==> src/rtl/npc_mc_seq_pkg.sv <==
// Shared definitions for the npc multi-cycle sequencer: state encoding, instruction size, reset PC.
package npc_mc_seq_pkg;

   localparam int unsigned XLEN_DEFAULT     = 32;
   localparam int unsigned INST_BYTES       = 4;
   localparam logic [31:0] DEFAULT_RESET_PC = 32'h8000_0000;

   typedef enum logic [2:0] {
      ST_FETCH = 3'd0,
      ST_WAIT  = 3'd1,
      ST_EXEC  = 3'd2,
      ST_WB    = 3'd3,
      ST_HALT  = 3'd4
   } state_e;

   // EXU control results captured on exec_done
   typedef struct packed {
      logic jump;
      logic ebreak;
   } exu_flags_t;

endpackage

==> src/rtl/npc_mc_seq_rst_sync.sv <==
// Reset synchroniser: asserts asynchronously, deasserts STAGES clock edges after arst_n rises.
module npc_mc_seq_rst_sync #(
   parameter int unsigned STAGES = 2
) (
   input  logic clk,
   input  logic arst_n,
   output logic rst_n
);

   logic [STAGES-1:0] sync_q;

   always_ff @(posedge clk or negedge arst_n) begin
      if (!arst_n) begin
         sync_q <= '0;
      end else begin
         sync_q <= {sync_q[STAGES-2:0], 1'b1};
      end
   end

   assign rst_n = sync_q[STAGES-1];

endmodule

==> src/rtl/npc_mc_seq.sv <==
// Multi-cycle npc sequencer: FETCH->WAIT->EXEC->WB over a valid/ready imem handshake, halts on ebreak.
// Optional performance counters are built when NPC_PERF_CNT_EN is defined.
module npc_mc_seq
   import npc_mc_seq_pkg::*;
#(
   parameter int unsigned          DATA_LEN        = XLEN_DEFAULT,
   parameter logic [DATA_LEN-1:0]  RESET_PC        = DATA_LEN'(DEFAULT_RESET_PC),
   parameter int unsigned          RST_SYNC_STAGES = 2
) (
   input  logic                sys_clk,
   input  logic                sys_rst_n,
   output logic                imem_req_valid,
   input  logic                imem_req_ready,
   output logic [DATA_LEN-1:0] imem_addr,
   input  logic                imem_rsp_valid,
   input  logic [DATA_LEN-1:0] imem_rsp_data,
   output logic [DATA_LEN-1:0] pc_out,
   output logic [DATA_LEN-1:0] inst_out,
   output logic                exec_start,
   input  logic                exec_done,
   input  logic                jump_flag,
   input  logic [DATA_LEN-1:0] jump_pc,
   input  logic                ebreak,
   output logic                wb_en,
   output logic                halted
`ifdef NPC_PERF_CNT_EN
   ,
   output logic [63:0]         cycle_cnt,
   output logic [63:0]         instret_cnt
`endif
);

   logic                rst_n;
   state_e              state;
   state_e              state_d;
   logic [DATA_LEN-1:0] pc_d;
   logic [DATA_LEN-1:0] inst_d;
   logic [DATA_LEN-1:0] jump_pc_q;
   logic [DATA_LEN-1:0] jump_pc_d;
   exu_flags_t          flags_q;
   exu_flags_t          flags_d;
   logic                exec_start_d;
   logic                wb_en_d;
   logic                halted_d;

   npc_mc_seq_rst_sync #(
      .STAGES (RST_SYNC_STAGES)
   ) u_rst_sync (
      .clk    (sys_clk),
      .arst_n (sys_rst_n),
      .rst_n  (rst_n)
   );

   // Request is a pure decode of state and PC so the address is stable for the whole FETCH
   assign imem_req_valid = rst_n && (state == ST_FETCH);
   assign imem_addr      = pc_out;

   always_ff @(posedge sys_clk or negedge rst_n) begin
      if (!rst_n) begin
         state <= ST_FETCH;
      end else begin
         state <= state_d;
      end
   end

   always_comb begin
      state_d      = state;
      pc_d         = pc_out;
      inst_d       = inst_out;
      jump_pc_d    = jump_pc_q;
      flags_d      = flags_q;
      exec_start_d = 1'b0;
      wb_en_d      = 1'b0;
      halted_d     = halted;
      case (state)
         ST_FETCH: begin
            if (imem_req_ready) begin
               state_d = ST_WAIT;
            end
         end
         ST_WAIT: begin
            if (imem_rsp_valid) begin
               inst_d       = imem_rsp_data;
               exec_start_d = 1'b1;
               state_d      = ST_EXEC;
            end
         end
         ST_EXEC: begin
            if (exec_done) begin
               flags_d.jump   = jump_flag;
               flags_d.ebreak = ebreak;
               jump_pc_d      = jump_pc;
               wb_en_d        = !ebreak;
               state_d        = ST_WB;
            end
         end
         ST_WB: begin
            // ebreak takes priority over a jump and leaves the PC on the ebreak itself
            if (flags_q.ebreak) begin
               halted_d = 1'b1;
               state_d  = ST_HALT;
            end else begin
               pc_d    = flags_q.jump ? (jump_pc_q & ~DATA_LEN'(1))
                                      : pc_out + DATA_LEN'(INST_BYTES);
               state_d = ST_FETCH;
            end
         end
         ST_HALT: begin
            state_d = ST_HALT;
         end
         default: begin
            state_d = ST_FETCH;
         end
      endcase
   end

   always_ff @(posedge sys_clk or negedge rst_n) begin
      if (!rst_n) begin
         pc_out     <= RESET_PC;
         inst_out   <= '0;
         jump_pc_q  <= '0;
         flags_q    <= '0;
         exec_start <= 1'b0;
         wb_en      <= 1'b0;
         halted     <= 1'b0;
      end else begin
         pc_out     <= pc_d;
         inst_out   <= inst_d;
         jump_pc_q  <= jump_pc_d;
         flags_q    <= flags_d;
         exec_start <= exec_start_d;
         wb_en      <= wb_en_d;
         halted     <= halted_d;
      end
   end

`ifdef NPC_PERF_CNT_EN
   always_ff @(posedge sys_clk or negedge rst_n) begin
      if (!rst_n) begin
         cycle_cnt   <= '0;
         instret_cnt <= '0;
      end else begin
         if (!halted) begin
            cycle_cnt <= cycle_cnt + 64'd1;
         end
         if (wb_en) begin
            instret_cnt <= instret_cnt + 64'd1;
         end
      end
   end
`endif

endmodule

==> config.mk <==
export PLATFORM = asap7
export DESIGN_NAME = npc_mc_seq
export DESIGN_NICKNAME = d
export VERILOG_FILES = /design/src/rtl/npc_mc_seq_pkg.sv /design/src/rtl/npc_mc_seq_rst_sync.sv /design/src/rtl/npc_mc_seq.sv
export SDC_FILE = /design/constraint.sdc
export NUM_CORES = 1
export LEC_CHECK = 0
export BUFFER_PORTS_ARGS = -buffer_cell BUFx2_ASAP7_75t_R
export CORE_MARGIN = 1
export CORE_UTILIZATION = 40
export CORNER = BC
export CTS_BUF_LIST = BUFx16f_ASAP7_75t_R
export DETAILED_ROUTE_END_ITERATION = 7
export GPL_TIMING_DRIVEN = 0
export PLACE_DENSITY = 0.63
export SLEW_MARGIN = 20
export SYNTH_ARGS = -nofsm -noshare
export SYNTH_HDL_FRONTEND = slang
export SYNTH_HIERARCHICAL = 1
export SYNTH_MINIMUM_KEEP_SIZE = 0
export SYNTH_SLANG_ARGS = --single-unit
==> constraint.sdc <==
# times in ps, capacitances in fF
create_clock -name sys_clk -period 540 [get_ports sys_clk]
set_input_delay 108 -clock sys_clk [delete_from_list [all_inputs] [get_ports sys_clk]]
set_output_delay 108 -clock sys_clk [all_outputs]
set_load 3 [all_outputs]
==> results of run 1 <==
[worst register-to-register path, stage delays in order, from the launching register on]
cell	delay (ps)
DFFASRHQNx1	59
OR4x2	47
OR4x1	32
BUFx6f	16
OR4x1	38
NAND3x1	19
AND3x2	23
[flip-flops by register name, summed over array words and instances (netlist names)]
signal,cells
exec_start,1
flags_q,2
halted,1
imem_addr,31
inst_out,32
jump_pc_q,31
state,3
u_rst_sync/sync_q,2
wb_en,1
[worst min path at each step]
stage / startpoint / endpoint / slack [ps]
floorplan: u_rst_sync/sync_q[0]$_DFF_PN0_ / u_rst_sync/sync_q[1]$_DFF_PN0_ / 34
global placement: u_rst_sync/sync_q[0]$_DFF_PN0_ / u_rst_sync/sync_q[1]$_DFF_PN0_ / 35
detailed placement: u_rst_sync/sync_q[0]$_DFF_PN0_ / u_rst_sync/sync_q[1]$_DFF_PN0_ / 36
CTS: u_rst_sync/sync_q[0]$_DFF_PN0_ / u_rst_sync/sync_q[1]$_DFF_PN0_ / 36
global route: u_rst_sync/sync_q[0]$_DFF_PN0_ / u_rst_sync/sync_q[1]$_DFF_PN0_ / 37
finish: u_rst_sync/sync_q[0]$_DFF_PN0_ / u_rst_sync/sync_q[1]$_DFF_PN0_ / 35
[placed cells by master, fill, tap and decap left out, types with 2 or more instances in the layout]
cell type,count
BUFx2,232
TIEHIx1,105
DFFASRHQNx1,104
INVx1,84
AO21x1,80
AND3x1,46
NOR2x1,37
OR4x1,27
OR3x1,11
AOI22x1,11
BUFx16f,11
AOI21x1,10
NAND2x1,8
OAI21x1,8
OR5x1,8
OA21x2,7
AND2x2,7
NAND3x1,7
AO221x1,6
OAI22x1,6
OR4x2,5
OR2x2,4
OA211x2,4
AND4x1,3
INVx4,3
INVx3,3
BUFx6f,2
AND3x2,2
OR3x4,2
AO22x1,2
TIELOx1,2
CKINVDCx6p67,2
[cell type report]
class / count / area share (%)
tie cells: 107 / 4.53
clock buffers: 9 / 2.79
plain buffers: 68 / 4.95
flip-flops and latches: 104 / 38.1
multi-input cells: 305 / 29.6
well taps: 102 / 2.88
clock inverters: 7 / 1.06
repair buffers: 169 / 12.4
inverters: 86 / 3.69
[routing by layer]
layer / wire length [microns] / vias up / track usage [%] / share of wire, %
M1: - / 2346 / - / -
M2: 676 / 3356 / 19.3 / 36
M3: 919 / 423 / 18.0 / 48
M4: 242 / 77 / 4.53 / 13
M5: 64 / 0 / 2.41 / 3.4
M6: 0 / 0 / 0 / 0
M7: 0 / - / 0 / 0
[stage by stage]
stage | power (uW) | util (%) | instance area [sq um] | setup WS (ps) | cells
after detailed placement | 1200 | 51.6 | 99.4 | 281 | 941
after floorplan | 1030 | - | 83.6 | 270 | 670
after CTS | 1490 | 53.7 | 103 | 249 | 957
final | 1490 | 53.7 | 103 | 250 | 957
after global routing | 1540 | 53.7 | 103 | 243 | 957
after global placement | 1200 | 51.3 | 98.8 | 241 | 939
[power by group through the flow]
stage / clock (uW) / sequential (uW) / combinational [uW]
floorplan: 0 / 522 / 508
detailed placement: 0 / 535 / 670
finish: 286 / 530 / 669
global route: 298 / 536 / 702
global placement: 0 / 534 / 662
CTS: 289 / 530 / 673
[kinds of logic (layout without fill, tap and decap cells)]
family / after synthesis / after routing
AO/OA/AOI/OAI: 136 / 136
buffers and inverters: 154 / 339
flip-flops: 104 / 104
other: 3 / 107
AND/OR/NAND/NOR: 169 / 169
==> results.yml, run 1 <==
status:
  outcome: "finished, final reports clean"
route:
  wirelength_mm: 1.90
  first_pass_iters: 4
  drtIter0Drc: 157
  vias_per_cell: 6.48
  wire_per_inst_microns: 1.99
  final_antenna_net_count: 0
  drc: 0
  dr_total_vias: 6202
cells_and_area:
  multiInputGateArea_sq_um: 30.6
  seq_area_sq_um: 39.4
  drive_gt1_share_pct: 33.6
  diodes: 0
  area_growth_pct: 30.8
  n_fill_cell: 1081
  layout.nets: 921
critical_path:
  path_cells: "BUFx2 > BUFx2 > AND4x1 > BUFx2"
  cp_slowest_cell: "DFFASRHQNx1"
  arrival_ps: 182
  critical-path-top-delay-family: "buffers and inverters"
  crit_path_end_kind: "output port"
  worstPathMaxFanout: 10
  crit_end: "imem_req_valid"
  critical_path_class: "flop to output port"
  rr_endpoint: "imem_addr[30]$_DFFE_PN0P_"
  critPathBufInv: 3
  crit_cells: 4
  cp-startpoint: "state[2]$_DFFE_PN0P_"
  reg2reg_depth: 6
  cpPeakStageDelay_ps: 46
  path_common_cell: "BUFx2"
  cp-start-kind: "flop"
  timing.reg2reg.setup_slack_ps: 291
  r2r-start: "imem_addr[9]$_DFFE_PN0P_"
  critical_path_required_ps: 432
logic_synthesis:
  synth-simple-area-share_pct: 20.7
  synthesis.area_sq_um: 79.1
  yosys.area_share.xor_xnor_pct: 0
  ys_seq_area_share_pct: 49.9
  synth_seq_cells: 104
  synth.most_common_cell: "DFFASRHQNx1"
  synth.distinct_cells: 34
  async_reset_ff_share_pct: 100
  yosys-top-cells-count: "DFFASRHQNx1 (104), INVx1 (84), AO21x1 (80)"
  synth_top_area_share_pct: 49.9
  yosys.area_share.adder_pct: 0
  yosys_warnings: 33
  syn_avg_cell_area_sq_um: 0.140
  synth_comb_area_leader: "simple AND/OR/NAND/NOR gates"
  synth_compound_area_share_pct: 18.0
  yosys-top-cells-area: "DFFASRHQNx1 (50%), AO21x1 (8.9%), BUFx2 (6.0%), AND3x1 (5.1%), INVx1 (4.6%)"
  yosys.area.top_type: "DFFASRHQNx1"
  syn_inst: 566
  ys.flop_type: "DFFASRHQNx1"
power:
  p_clk_share_pct: 19.3
  p_switching_uw: 584
  combPwrFrac_pct: 45.1
  p_seq_share_pct: 35.7
  p_per_area_nw_per_um2: 14400
  ir_drop_mv: 3.51
  netSwitchingFraction_pct: 39.3
  total_leakage_power_uw: 0.0526
  internal_power_uw: 902
clock_tree:
  ctsHoldBuffers: 0
  cts.clk_slew.worst_paths_ps: 13
  h-tree-depth: 3
  cts_resized: 0
  cts_inserted_buffers: 9
  insertion_delay_ps: 40
  cts_tree: "done"
  cts.sink_count: 104
  clock_tree.buffer_depth: 2
  postCtsSetupRepairBufs: 0
  cts_root_buf: "BUFx16f"
worst_hold_path:
  hold_path_class: "flop to flop"
  hold_depth: 1
run:
  maxCapViolations: 0
global_routing:
  grt_pass1_wl_mm: 3.03
  grt_max_degree: 47
  grt_pass1_vias: 6016
  grt-ovfl-total: 0
  track_usage_pct: 9.02
timing:
  setup_viol: 0
  finalCritPeriodShare_pct: 53.8
  fmax_mhz: 3450
  fin_skew_ps: 4.12
  worst_pin_slew_ps: 78.1
  rsz0062_at_grt: "false"
  hold_viol: 0
  drv_slew: 0
  fin_hold_ws_ps: 35.3
  slew_headroom_pct: 75.6
  setup_tns_ps: 0
  period_needed_ps: 290
die:
  ios: 171
  initial_core_util_pct: 41.1
  core_area_sq_um: 193
  die_w_microns: 16.1
  die_y_microns: 16.1
  rows: 51
  design.die.area_sq_um: 258
placed_design:
  portBuffers: 167
  detailedPlacementHpwl_mm: 1.49
  place_congestion: 0.560
(Power assumes the default switching activity.)
==> run 2, diff against run 1 <==
- PLACE_DENSITY: 0.63 -> 0.65
- clock period: 540 -> 245 ps (I/O delays scaled with it)
==> run 2 against run 1 <==
Combinational power is 120% higher. Critical path depth is 2 higher. Sequential power is 120% higher. Highest routed layer unchanged.
==> results.yml, run 2 (synthesis results as in run 1) <==
die:
  core_area_sq_um: 193
  die_w_microns: 16.1
  design.die.area_sq_um: 258
  rows: 51
  ios: 171
  initial_core_util_pct: 41.1
  die_y_microns: 16.1
timing:
  period_needed_ps: 241
  fmax_mhz: 4160
  hold_viol: 0
  finalCritPeriodShare_pct: 98.2
  setup_tns_ps: 0
  slew_headroom_pct: 76.4
  fin_skew_ps: 4.25
  drv_slew: 0
  worst_pin_slew_ps: 75.4
  setup_viol: 0
  rsz0062_at_grt: "true"
clock_tree:
  cts_root_buf: "BUFx16f"
  cts_inserted_buffers: 9
  cts.sink_count: 104
  cts.clk_slew.worst_paths_ps: 13
  insertion_delay_ps: 40
  clock_tree.buffer_depth: 2
  cts_tree: "done"
  h-tree-depth: 3
route:
  highest_layer: "M5"
  wirelength_mm: 1.89
  final_antenna_net_count: 0
  wire_per_inst_microns: 1.97
  wl_m3_microns: 901
  wirelength_m2_microns: 670
  drtIter0Drc: 147
  drc: 0
  first_pass_iters: 4
  dr_total_vias: 6276
  vias_per_cell: 6.52
  m4WireLength_microns: 256
critical_path:
  cpPeakStageDelay_ps: 53
  critical-path-top-delay-family: "simple AND/OR/NAND/NOR gates"
  timing.reg2reg.setup_slack_ps: 4
  rr_endpoint: "imem_addr[30]$_DFFE_PN0P_"
  path_common_cell: "OR4x1"
  arrival_ps: 265
  critical_path_required_ps: 269
  crit_path_end_kind: "flop"
  critPathBufInv: 1
  crit_cells: 6
  critical_path_class: "flop to flop"
  r2r-start: "imem_addr[8]$_DFFE_PN0P_"
  worstPathMaxFanout: 7
  reg2reg_depth: 6
  cp-start-kind: "flop"
  cp_slowest_cell: "DFFASRHQNx1"
  path_cells: "OR4x2 > OR4x1 > BUFx6f > OR4x1 > NAND3x1 > AND3x2"
cells_and_area:
  layoutNonFillerInstCount: 963
  diodes: 0
  seq_area_sq_um: 39.4
  drive_gt1_share_pct: 34.0
  mostFrequentLayoutCell: "BUFx2"
  layout_common_cells: "BUFx2 (233), TIEHIx1 (105), DFFASRHQNx1 (104), INVx1 (84), AO21x1 (80)"
  layout.nets: 927
  regMostFlops: "inst_out"
  n_fill_cell: 1028
  area_growth_pct: 31.5
  final_cell_area_sq_um: 104
  multiInputGateArea_sq_um: 30.6
  largest_reg_flops: 32
  final_core_util_pct: 54.0
global_routing:
  grt-ovfl-total: 0
  grt_pass1_wl_mm: 2.99
  grt_max_degree: 47
  track_usage_pct: 8.90
  grt_pass1_vias: 5925
power:
  finalPower_uw: 3290
  total_leakage_power_uw: 0.0532
  p_per_area_nw_per_um2: 31700
  ir_drop_mv: 7.37
worst_hold_path:
  hold_path_class: "input port to async pin"
placed_design:
  portBuffers: 167
  place_congestion: 0.557
  detailedPlacementHpwl_mm: 1.46
  dpl_cell_area_sq_um: 99.4
  dp_cells: 941
status:
  outcome: "finished, final reports clean"
run:
  maxCapViolations: 0
run 2: area by class of cell:
class | instances | share of cell area (%)
sequential | 104 | 37.9
clock buffer | 9 | 2.78
tap | 102 | 2.86
inverter | 86 | 3.68
multi-input combinational | 305 | 29.4
buffer | 68 | 4.92
clock inverter | 7 | 1.09
tie | 107 | 4.50
timing repair buffer | 175 | 12.8
run 2: power by group:
group          switching [uW]  leakage, uW  internal [uW]
combinational             809       0.0378            673
sequential                197       0.0119            967
clock                     287      0.00355            358
total                    1290       0.0532           2000
run 2: per-layer routing:
layer | track usage (%) | vias to the layer above
M4 | 4.89 | 87
M7 | 0 | -
M5 | 2.27 | 0
M1 | - | 2358
M3 | 17.5 | 458
M6 | 0 | 0
M2 | 19.0 | 3373
run 2: repair_timing:
action	4_1_cts	5_1_grt
hold buffers	1	0
endpoints found under the hold margin	2	0
resized for setup	0	0
setup buffers	1	4
endpoints found under the setup margin	2	2
pin swaps	0	2
run 2: worst max path at each step:
stage          slack [ps]                         to                startpoint
2_1_floorplan          14  imem_addr[30]$_DFFE_PN0P_  imem_addr[9]$_DFFE_PN0P_
3_3_place_gp            2  imem_addr[30]$_DFFE_PN0P_  imem_addr[9]$_DFFE_PN0P_
3_5_place_dp            2  imem_addr[30]$_DFFE_PN0P_  imem_addr[9]$_DFFE_PN0P_
4_1_cts                 1  imem_addr[30]$_DFFE_PN0P_  imem_addr[8]$_DFFE_PN0P_
5_1_grt              0.07  imem_addr[30]$_DFFE_PN0P_  imem_addr[6]$_DFFE_PN0P_
6_report                4  imem_addr[30]$_DFFE_PN0P_  imem_addr[8]$_DFFE_PN0P_
run 2: metrics by stage:
stage               hold slack [ps]  setup slack, ps
floorplan                      32.1             13.9
global placement               34.8             2.04
finish                         10.2             4.41
global route                   7.67           0.0688
detailed placement             34.8             2.49
CTS                            9.86             1.28
